==> src/rtl/cpu_register_file.sv <==
// Parametrised CPU register file: one write port, two registered read ports with
// write-forwarding, optional hardwired zero register and a written-since-reset mask.
module cpu_register_file #(
  parameter int NrOfBits = 8,
  parameter int NrOfRegs = 4,
  parameter int AddrBits = 2,
  parameter int ZeroReg  = 0
) (
  input  logic                Clock,
  input  logic                Reset,
  input  logic                ClockEnable,
  input  logic                WriteEnable,
  input  logic [AddrBits-1:0] WriteAddr,
  input  logic [NrOfBits-1:0] WriteData,
  input  logic [AddrBits-1:0] ReadAddrA,
  input  logic [AddrBits-1:0] ReadAddrB,
  output logic [NrOfBits-1:0] ReadDataA,
  output logic [NrOfBits-1:0] ReadDataB,
  output logic [NrOfRegs-1:0] ValidMask
);

  localparam bit HasZeroReg = (ZeroReg != 0);

  logic                w_addr_is_zero;
  logic                w_write_ok;
  logic [NrOfRegs-1:0] w_wr_sel;
  logic [NrOfBits-1:0] w_reg_val [NrOfRegs];
  logic                w_fwd_a;
  logic                w_fwd_b;
  logic [NrOfBits-1:0] w_next_a;
  logic [NrOfBits-1:0] w_next_b;
  logic [NrOfBits-1:0] r_read_a;
  logic [NrOfBits-1:0] r_read_b;
  logic [NrOfRegs-1:0] r_valid;

  // A write aimed at the hardwired zero register is squashed here, which also
  // kills the forward path for it.
  assign w_addr_is_zero = (WriteAddr == '0);
  assign w_write_ok     = WriteEnable && !(HasZeroReg && w_addr_is_zero);

  generate
    for (genvar gi = 0; gi < NrOfRegs; gi++) begin : g_reg
      localparam bit IsZero = HasZeroReg && (gi == 0);
      logic [NrOfBits-1:0] r_q;

      assign w_wr_sel[gi] = w_write_ok && (WriteAddr == AddrBits'(gi));

      always_ff @(posedge Clock) begin
        if (Reset) begin
          r_q <= '0;
        end else if (ClockEnable && w_wr_sel[gi] && !IsZero) begin
          r_q <= WriteData;
        end
      end

      assign w_reg_val[gi] = IsZero ? '0 : r_q;

      always_ff @(posedge Clock) begin
        if (Reset) begin
          r_valid[gi] <= 1'b0;
        end else if (ClockEnable && (w_wr_sel[gi] || IsZero)) begin
          r_valid[gi] <= 1'b1;
        end
      end
    end
  endgenerate

  assign w_fwd_a  = w_write_ok && (WriteAddr == ReadAddrA);
  assign w_fwd_b  = w_write_ok && (WriteAddr == ReadAddrB);
  assign w_next_a = w_fwd_a ? WriteData : w_reg_val[ReadAddrA];
  assign w_next_b = w_fwd_b ? WriteData : w_reg_val[ReadAddrB];

  always_ff @(posedge Clock) begin
    if (Reset) begin
      r_read_a <= '0;
      r_read_b <= '0;
    end else if (ClockEnable) begin
      r_read_a <= w_next_a;
      r_read_b <= w_next_b;
    end
  end

  assign ReadDataA = r_read_a;
  assign ReadDataB = r_read_b;
  assign ValidMask = r_valid;

endmodule

==> config.mk <==
export PLATFORM = asap7
export DESIGN_NAME = cpu_register_file
export DESIGN_NICKNAME = d
export VERILOG_FILES = /design/src/rtl/cpu_register_file.sv
export SDC_FILE = /design/constraint.sdc
export NUM_CORES = 1
export LEC_CHECK = 0
export BUFFER_PORTS_ARGS = -buffer_cell BUFx2_ASAP7_75t_R
export CAP_MARGIN = 40
export CORE_MARGIN = 1
export CORE_UTILIZATION = 30
export CORNER = WC
export CTS_BUF_LIST = BUFx2_ASAP7_75t_R
export CTS_CLUSTER_SIZE = 30
export DETAILED_ROUTE_END_ITERATION = 8
export SETUP_SLACK_MARGIN = 15.0
export SLEW_MARGIN = 30
export SYNTH_ARGS = -nofsm -noshare
export SYNTH_HDL_FRONTEND = slang
export SYNTH_SLANG_ARGS = --single-unit
==> constraint.sdc <==
# times in ps, capacitances in fF
create_clock -name Clock -period 530 [get_ports Clock]
set_input_delay 0 -clock Clock [delete_from_list [all_inputs] [get_ports Clock]]
set_output_delay 0 -clock Clock [all_outputs]
set_load 2 [all_outputs]
After elaboration in Yosys (flattened, before gate mapping)
Index checks and enable logic that the tools add are counted.
W data, S select, Z words.
{ "totals": {"reg_bits": 52, "input_bits": 18, "output_inout_bits": 20, "word_cells": 38} }
{ "op_classes": {"order_cmp": 2, "eq_ne": 5, "mux": 8, "n_bitwise": 2, "reduce_logical": 11} }
{ "op_table": {"columns": ["operator", "n"], "rows": [
  ["$mux W8", 6],
  ["$bmux W8 S2", 2],
  ["$logic_and A1 B1 Y1", 10],
  ["$ge A3 B3 Y1 const B", 2],
  ["$not A2 Y3", 2],
  ["$eq A2 B2 Y1", 2],
  ["$eq A2 B2 Y1 const B", 2],
  ["$eq A2 B1 Y1 const B", 1],
  ["$logic_not A2 Y1", 1]
]} }

Logic depth before layout (Yosys ltp)
Gate-level depths: netlist of the first run.
{ "depth": {"depth_word": 5, "depth_mapped": 8, "mapped_depth_nobuf": 4} }

Worst setup path before layout of the first run
OpenSTA, ideal clock, no wires.
{ "synth_timing": {"path_kind": "input port to flip-flop", "startpoint": "input port ClockEnable", "endpoint": "register g_reg[3].r_q[6]", "setup_ps": 26.8, "arrival_ps": 242.8, "required_time_ps": 503.2, "slack_ps": 260.4, "cell_stages": 8, "path_buffers": 4, "cell_sequence": "BUFx6f > AND3x1 > BUFx6f > NAND2x2 > BUFx6f > NAND2x1 > OA211x2 > BUFx6f"} }
{ "synth_via": {"elab_chain_cells": 1} }
{ "synth_lines": {"columns": ["item", "line", "source"], "rows": [
  ["start: declaration", "11", "input logic ClockEnable,"],
  ["$logic_and A1 B1 Y1", "51", "end else if (ClockEnable && w_wr_sel[gi] && !IsZero) begin"],
  ["end signal: assignment", "52", "r_q <= WriteData;"],
  ["end: declaration", "44", "logic [NrOfBits-1:0] r_q;"]
]} }
No other way between the ends.
A chain may end at the register's enable or synchronous reset.

Final worst setup path of the first run
{ "layout_timing": {"startpoint": "register g_reg[1].r_q[0]", "endpoint": "register r_read_b[0] (netlist: ReadDataB[0])"} }
{ "layout_via": {"elab_chain_cells": 4} }
{ "layout_lines": {"columns": ["item", "line", "source"], "rows": [
  ["start: declaration", "44", null],
  ["start signal: assignment", "52", null],
  ["$bmux W8 S2", "71", "assign w_next_b = w_fwd_b ? WriteData : w_reg_val[ReadAddrB];"],
  ["$mux W8 (implied by the code) (2 in a row)", "71", null],
  ["$mux W8", "71", null],
  ["end signal: assignment", "79", "r_read_b <= w_next_b;"],
  ["end: declaration", "33", "logic [NrOfBits-1:0] r_read_b;"]
]} }
No other way between the ends. The select of a mux whose other input is x is not followed.

==> results of run 1 <==
[sequential cells by signal, summed over array words and instances, names as in the netlist]
| register | flops |
|---|---|
| ReadDataB | 8 |
| ValidMask | 4 |
| g.r_q | 32 |
| ReadDataA | 8 |
[synth_stat cells]
master	n	share of area (%)
NAND2x2	1	0.34
NAND2x1	58	12
AOI21x1	4	1.1
NOR3x1	2	0.74
INVx1	40	4.0
AO21x1	8	1.6
OR3x1	4	0.81
INVx2	1	0.13
DFFHQNx1	52	35
AO221x1	16	5.4
AND3x1	9	1.8
NOR2x1	16	3.2
OA211x2	80	21
XOR2x2	4	1.5
BUFx2	42	7.0
BUFx3	7	1.4
AND2x2	1	0.20
BUFx6f	8	2.7
[per-stage QoR]
step | instances | setup WS (ps) | cell area, um^2
final | 464 | 239.6 | 47.12
after global routing | 464 | 231.7 | 47.12
after CTS | 463 | 240.4 | 47.05
after detailed placement | 429 | 191.5 | 44.57
after global placement | 425 | 196.0 | 44.19
after floorplan | 353 | 260.4 | 43.45
[logic make-up (layout without fill, tap and decap cells)]
kind of cell    after synthesis  count (layout)  synth area share (%)
compound gates              108             108                 29.53
xor+xnor                      4               4                 1.477
buf+inv                      98             121                 15.30
flops                        52              52                 34.90
simple gates                 91              91                 18.79
[critical path: stages, from the launching register on]
cell and delay [ps]:
DFFHQNx1 114, NAND2x1 20, OA211x2 61, OA211x2 50, AO221x1 47
[area by class of cell]
type,count,area [um^2],area share (%)
clock buffer,5,0.3645,0.7735
clock inverter,3,0.2187,0.4641
inverter,41,1.823,3.868
multi-input combinational,203,21.64,45.92
sequential,52,15.16,32.18
tap,88,2.566,5.446
timing repair buffer,72,5.351,11.36
[report_power, final]
| part | switching, uW | internal (uW) |
|---|---|---|
| combinational | 18.1 | 17.8 |
| sequential | 3.27 | 97.0 |
| clock | 29.6 | 9.64 |
| total | 51.0 | 124 |
[cells in the final DEF (no fill, tap or decap), types with 3 or more instances in the layout]
cell	instances
XOR2x2	4
AO21x1	8
INVx2	3
BUFx2	72
NOR2x1	16
AND3x1	9
BUFx3	4
INVx1	39
AO221x1	16
DFFHQNx1	52
AOI21x1	4
OR3x1	4
NAND2x1	58
OA211x2	80
[how the worst min path moves through the flow]
| stage | to | slack [ps] | cells after the start |
|---|---|---|---|
| after CTS | ValidMask[0] | 2 | 4 |
| final | ValidMask[0] | 6 | 4 |
| after global placement | ValidMask[0] | 35 | 2 |
| after detailed placement | ValidMask[0] | 36 | 2 |
| after floorplan | ValidMask[0] | 23 | 2 |
| after global routing | g_reg[1].r_q[1] | 0.6 | 4 |
[metal layers]
metal / up-vias / wire length (um)
M7: - / 0
M6: 0 / 0
M5: 0 / 26
M4: 28 / 75
M3: 166 / 386
M2: 1681 / 379
M1: 1239 / -
==> results.py, run 1 <==
metrics = {
    "pwr": {
        "p_leak_uw": 0.5678,
        "vdd_ir_drop_max_v": 0.001048,
        "power_density_nw_per_um2": 3734,
        "total_power_uw": 176.0,
    },
    "floorplan": {
        "rows": 44,
        "die-area_um2": 197.0,
        "die_h_um": 14.03,
        "coreArea_um2": 142.4,
        "pin_count": 38,
        "initial_core_util_pct": 30.51,
        "die_width_um": 14.03,
    },
    "grt": {
        "use_m2_pct": 13.50,
        "grt_max_degree": 57,
        "use_m3_pct": 9.797,
        "grt_pass1_wl_mm": 1.383,
        "overflow": 0,
        "grtUsageTotal_pct": 5.469,
        "m4_usage_pct": 1.850,
        "grt_busiest_layer": "M2",
        "grt_pass1_vias": 2756,
    },
    "final_layout": {
        "fillers": 683,
        "layout-drive-gt1-share_pct": 44.68,
        "antenna_cells": 0,
        "syn2layout_area_growth_pct": 8.457,
        "final_util_pct": 33.09,
        "nets": 393,
    },
    "timing": {
        "setup_violations": 0,
        "holdWs_ps": 5.979,
        "final_max_slew_viol_count": 0,
        "fin_crit_ps": 290.4,
        "grt_setup_unrepaired": "no",
        "fin_crit_sh_pct": 54.79,
        "fin_setup_tns_ps": 0,
        "max_freq_mhz": 3444,
        "tightest_slew_ps": 205.0,
        "skew_ps": 9.922,
        "slew-limit-headroom_pct": 35.92,
        "hold_viol": 0,
    },
    "synth": {
        "yosysUniqueCellTypes": 18,
        "yosys_warnings": 1,
        "synth-seq-cells": 52,
        "synth_seq_area_share_pct": 34.90,
        "syn_nets": 371,
        "syn_area_per_cell_um2": 0.1231,
        "synthCells": 353,
        "synthesis.area_um2": 43.45,
    },
    "drt": {
        "wirelength_um": 867,
        "vias_per_cell": 6.711,
        "ant_nets": 0,
        "route.detailed.drc": 0,
        "dr.pass1.iters": 4,
        "drt_iter0_drc": 124,
        "vias": 3114,
        "wire_per_inst_um": 1.869,
    },
    "placement": {
        "dp_hpwl_um": 610.6,
        "numPortBuffers": 37,
        "place_congestion": 0.5474,
    },
    "clocking": {
        "cts_max_path_buffers": 2,
        "cts_buffers": 5,
        "clkTransAtPathRegs_ps": 76,
        "post-cts-setup-buffers": 0,
        "cts_tree": "done",
        "ctsResizeCount": 0,
        "clkSinkCount": 52,
        "insertion_delay_ps": 90,
        "cts_root_buffer": "BUFx2",
        "hold_buffers": 26,
        "htreeDepth": 2,
    },
    "critical_path": {
        "reg2regPathDepth": 4,
        "start_kind": "register",
        "end_kind": "register",
        "path_max_fanout": 3,
        "critPathKind": "register to register",
        "critPathArrivalTime_ps": 383,
        "r2r-start": "g_reg[1].r_q[0]",
        "r2r-end": "ReadDataB[0]",
        "ff2ff_setup_slack_ps": 240,
        "critPathRequiredTime_ps": 622,
        "crit_path_end": "ReadDataB[0]",
        "critPathLaunch": "g_reg[1].r_q[0]",
    },
    "job": {
        "drv_cap": 0,
    },
    "run_status": {
        "status": "finished clean",
    },
    "worst_hold_path": {
        "min_from": "WriteAddr[0]",
        "min_path_type": "primary input to register",
    },
}
No activity file was read; power rests on OpenSTA's default activity.
==> inputs of run 2 (changes only) <==
==> constraint.sdc (replaced) <==
# times in ps, capacitances in fF
create_clock -name Clock -period 240 [get_ports Clock]
set_input_delay 0 -clock Clock [delete_from_list [all_inputs] [get_ports Clock]]
set_output_delay 0 -clock Clock [all_outputs]
set_load 2 [all_outputs]
==> results.py, run 2 (same netlist as run 1, synthesis figures left out) <==
metrics = {
    "clocking": {
        "cts_max_path_buffers": 2,
        "clkSinkCount": 52,
        "cts_root_buffer": "BUFx2",
        "htreeDepth": 2,
        "cts_buffers": 5,
        "cts_tree": "done",
        "insertion_delay_ps": 91,
        "clkTransAtPathRegs_ps": 78,
    },
    "final_layout": {
        "final_util_pct": 36.97,
        "top_register": "g.r_q",
        "most-common-layout-cells": "BUFx2 (94), OA211x2 (80), NAND2x1 (58)",
        "syn2layout_area_growth_pct": 21.18,
        "antenna_cells": 0,
        "largest_reg_flops": 32,
        "layout.cells.most_common": "BUFx2",
        "layout-drive-gt1-share_pct": 52.62,
        "nets": 456,
        "layout.cells.non_filler": 527,
    },
    "drt": {
        "wl_m2_um": 382,
        "vias_per_cell": 6.288,
        "vias": 3314,
        "ant_nets": 0,
        "wl_m4_um": 73,
        "route.detailed.drc": 0,
        "wire_per_inst_um": 1.664,
        "dr.pass1.iters": 3,
        "wirelength_um": 877,
        "drt_iter0_drc": 92,
        "wl_m3_um": 399,
    },
    "pwr": {
        "total_power_uw": 406.7,
        "power_density_nw_per_um2": 7725,
        "vdd_ir_drop_max_v": 0.001931,
        "p_leak_uw": 0.6930,
    },
    "placement": {
        "numPortBuffers": 37,
        "place_congestion": 0.5262,
        "dp_hpwl_um": 653.8,
        "dp_cells": 476,
    },
    "timing": {
        "fin_setup_tns_ps": -637.9,
        "slew-limit-headroom_pct": 62.99,
        "fin_ws_ps": -42.43,
        "final_max_slew_viol_count": 0,
        "tightest_slew_ps": 118.4,
        "fin_crit_ps": 282.4,
        "hold_viol": 0,
        "skew_ps": 11.27,
        "fin_crit_sh_pct": 117.7,
        "max_freq_mhz": 3541,
        "grt_setup_unrepaired": "yes",
        "setup_violations": 16,
    },
    "critical_path": {
        "reg2regPathDepth": 4,
        "critPathRequiredTime_ps": 330,
        "start_kind": "register",
        "slowest_delay_ps": 113,
        "critPathTopFamily": "compound AO/OA/AOI/OAI gates",
        "crit_path_frequent_cell": "OA211x2",
        "path_max_fanout": 3,
        "critPathKind": "register to register",
        "worstPathCellList": "NAND2x1 -> OA211x2 -> OA211x2 -> AO221x1",
        "critPathSlowestCell": "DFFHQNx1",
        "critPathArrivalTime_ps": 373,
        "cp_num_buf_inv": 0,
        "end_kind": "register",
        "worst-path-stages": 4,
    },
    "worst_hold_path": {
        "min_path_type": "primary input to register",
        "holdPathStages": 4,
    },
    "floorplan": {
        "die_width_um": 14.03,
        "die_h_um": 14.03,
        "pin_count": 38,
        "rows": 44,
        "die-area_um2": 197.0,
        "initial_core_util_pct": 30.51,
        "coreArea_um2": 142.4,
    },
    "grt": {
        "grt_pass1_wl_mm": 1.399,
        "overflow": 0,
        "grt_pass1_vias": 2972,
        "grt_max_degree": 33,
        "grtUsageTotal_pct": 5.506,
    },
    "run_status": {
        "failed_checks": "negative setup slack",
        "status": "complete, but fails checks",
    },
    "job": {
        "drv_cap": 0,
    },
}
==> run 2: changes by cell type in the layout (fill, tap and decap cells not counted), sizes merged <==
| cell | previous run | this run |
|---|---|---|
| BUF | 77 | 140 |
==> run 2: power breakdown <==
part	internal (uW)	total (uW)	switching, uW
combinational	52.6	97.2	44.1
clock	22.0	89.3	67.3
sequential	214	220	5.85
total	289	407	117
==> run 2: final cells by class <==
cell class,count,area (um^2)
well taps,88,2.566
clock buffers,5,0.3645
multi-input cells,203,21.64
clock inverters,3,0.2333
flip-flops and latches,52,15.16
fillers,736,89.77
repair buffers,135,10.86
inverters,41,1.823
==> run 2: worst min-delay path, stage by stage <==
cell and delay [ps]:
BUFx2 23, BUFx2 26, BUFx2 33, OA211x2 49
==> run 2: through the flow <==
| step | hold slack [ps] | worst slack [ps] | area, um^2 |
|---|---|---|---|
| finish | 6.961 | -42.43 | 52.65 |
| global route | 2.324 | -47.83 | 52.65 |
| CTS | 0.7311 | -39.76 | 52.14 |
| detailed placement | 59.17 | -38.79 | 48.38 |
| global placement | 57.92 | -34.52 | 48.38 |
| floorplan | 22.76 | -25.57 | 44.05 |
==> run 2: repair_timing <==
action | CTS | global route
resized for setup | 22 | 15
setup buffers | 18 | 5
pin swaps | 8 | 11
endpoints found under the setup margin | 39 | 53
hold buffers | 23 | 1
endpoints found under the hold margin | 52 | 1
==> run 2: metal layers <==
layer  vias up  track usage [%]  part of all wire, %
M7           -                0                    0
M6           0                0                    0
M5           0            1.316                  2.4
M4          25            1.748                  8.3
M3         141            10.19                   45
M2        1783            13.55                   44
M1        1365                -                    -
==> run 2: worst paths after layout <==
check,startpoint,to,slack [ps]
setup reg to reg,g_reg[1].r_q[5],ReadDataA[5],-42
hold reg to reg,ValidMask[2],ValidMask[2],97
setup / recovery,g_reg[1].r_q[5],ReadDataA[5],-42
hold / removal,WriteData[1],g_reg[0].r_q[1],7
==> inputs of run 3 (changes only) <==
--- a/config.mk
+++ b/config.mk
@@ -13,7 +13,7 @@
 export CTS_BUF_LIST = BUFx2_ASAP7_75t_R
 export CTS_CLUSTER_SIZE = 30
 export DETAILED_ROUTE_END_ITERATION = 8
-export SETUP_SLACK_MARGIN = 15.0
+export SETUP_SLACK_MARGIN = 30.0
 export SLEW_MARGIN = 30
 export SYNTH_ARGS = -nofsm -noshare
 export SYNTH_HDL_FRONTEND = slang
==> results.py, run 3 (same netlist as run 1, synthesis figures left out) <==
metrics = {
    "placement": {
        "numPortBuffers": 37,
        "dp_hpwl_um": 645.9,
        "place_congestion": 0.5314,
        "placed_cell_area_um2": 48.23,
        "dpl_worst_slack_ps": -44.01,
    },
    "critical_path": {
        "cp_num_buf_inv": 0,
        "critPathRequiredTime_ps": 333,
        "ff2ff_setup_slack_ps": -41,
        "critPathKind": "register to register",
        "path_max_fanout": 3,
        "slowest_delay_ps": 113,
        "crit_path_frequent_cell": "OA211x2",
        "critPathTopFamily": "compound AO/OA/AOI/OAI gates",
        "critPathSlowestCell": "DFFHQNx1",
        "end_kind": "register",
        "start_kind": "register",
        "critPathArrivalTime_ps": 374,
        "worstPathCellList": "NAND2x1 -> OA211x2 -> OA211x2 -> AO221x1",
    },
    "timing": {
        "max_freq_mhz": 3563,
        "final_max_slew_viol_count": 0,
        "fin_crit_ps": 280.7,
        "hold_viol": 0,
        "tightest_slew_ps": 133.6,
        "fin_crit_sh_pct": 116.9,
        "fin_ws_ps": -40.67,
        "fin_setup_tns_ps": -603.3,
        "setup_violations": 21,
        "skew_ps": 9.738,
        "grt_setup_unrepaired": "yes",
        "slew-limit-headroom_pct": 58.26,
        "holdWs_ps": 6.770,
    },
    "clocking": {
        "htreeDepth": 2,
        "clkSinkCount": 52,
        "cts_max_path_buffers": 2,
        "clkTransAtPathRegs_ps": 79,
        "cts_buffers": 5,
        "cts_tree": "done",
        "cts_root_buffer": "BUFx2",
        "insertion_delay_ps": 91,
    },
    "pwr": {
        "p_leak_uw": 0.7314,
        "power_density_nw_per_um2": 7625,
        "vdd_ir_drop_max_v": 0.002233,
    },
    "run_status": {
        "failed_checks": "negative setup slack",
        "status": "complete, but fails checks",
    },
    "final_layout": {
        "design_area_um2": 53.73,
        "syn2layout_area_growth_pct": 23.66,
        "largest_reg_flops": 32,
        "layout.cells.most_common": "BUFx2",
        "top_register": "g.r_q",
        "most-common-layout-cells": "BUFx2 (84), OA211x2 (80), NAND2x1 (55)",
        "nets": 461,
        "layout-drive-gt1-share_pct": 55.18,
        "antenna_cells": 0,
    },
    "floorplan": {
        "die_h_um": 14.03,
        "initial_core_util_pct": 30.51,
        "die_width_um": 14.03,
        "pin_count": 38,
        "coreArea_um2": 142.4,
        "rows": 44,
        "die-area_um2": 197.0,
    },
    "grt": {
        "grt_pass1_vias": 3119,
        "overflow": 0,
        "grt_pass1_wl_mm": 1.450,
        "grt_max_degree": 33,
        "grtUsageTotal_pct": 5.667,
    },
    "drt": {
        "route.detailed.drc": 0,
        "vias_per_cell": 6.258,
        "dr.pass1.iters": 4,
        "ant_nets": 0,
        "wirelength_um": 900,
        "drt_iter0_drc": 146,
        "wire_per_inst_um": 1.692,
        "vias": 3329,
    },
    "job": {
        "drv_cap": 0,
    },
    "worst_hold_path": {
        "min_path_type": "primary input to register",
    },
}
run 3: report_power, final:
| group | total [uW] | internal, uW | leakage [uW] | switching [uW] |
|---|---|---|---|---|
| combinational | 101 | 55.0 | 0.587 | 44.9 |
| sequential | 220 | 214 | 0.136 | 6.07 |
| clock | 88.7 | 21.6 | 0.00825 | 67.1 |
| total | 410 | 291 | 0.731 | 118 |
run 3: worst paths after layout:
kind | to | depth (start not counted) | start
setup reg to reg | ReadDataA[6] | 4 | g_reg[3].r_q[6]
hold reg to reg | ValidMask[3] | 2 | ValidMask[3]
setup / recovery | ReadDataA[6] | 4 | g_reg[3].r_q[6]
hold / removal | g_reg[0].r_q[1] | 4 | WriteData[1]
run 3: tightest hold or removal path, delay by kind of cell:
kind	cells	cell delay [ps]
compound gates	1	49
buf+inv	3	84
run 3: per-stage QoR:
step                      std cells  total power (uW)  util [%]
after floorplan                 353             295.0         -
after global placement          474             312.5     33.87
after detailed placement        474             313.2     33.87
after CTS                       526             408.8     37.02
after global routing            532             424.3     37.73
final                           532             409.7     37.73
run 3: layout make-up:
class	instances	area [um^2]
fillers	748	88.69
well taps	88	2.566
clock inverters	3	0.2333
repair buffers	140	11.68
multi-input cells	203	21.81
inverters	41	1.910
flip-flops and latches	52	15.16
clock buffers	5	0.3645
run 3: timing repair:
action	in CTS	in global routing
setup buffers	30	5
pin swaps	11	9
resized for setup	47	19
setup endpoints to repair	60	64
hold buffers	23	2
endpoints found under the hold margin	52	3
run 3: metal layers:
layer  vias to the layer above  GRT usage, %  wire (um)
M1                        1375             -          -
M2                        1774         13.54        373
M3                         152         10.85        429
M4                          28         1.789         77
M5                           0         1.358         20
M6                           0             0          0
M7                           -             0          0
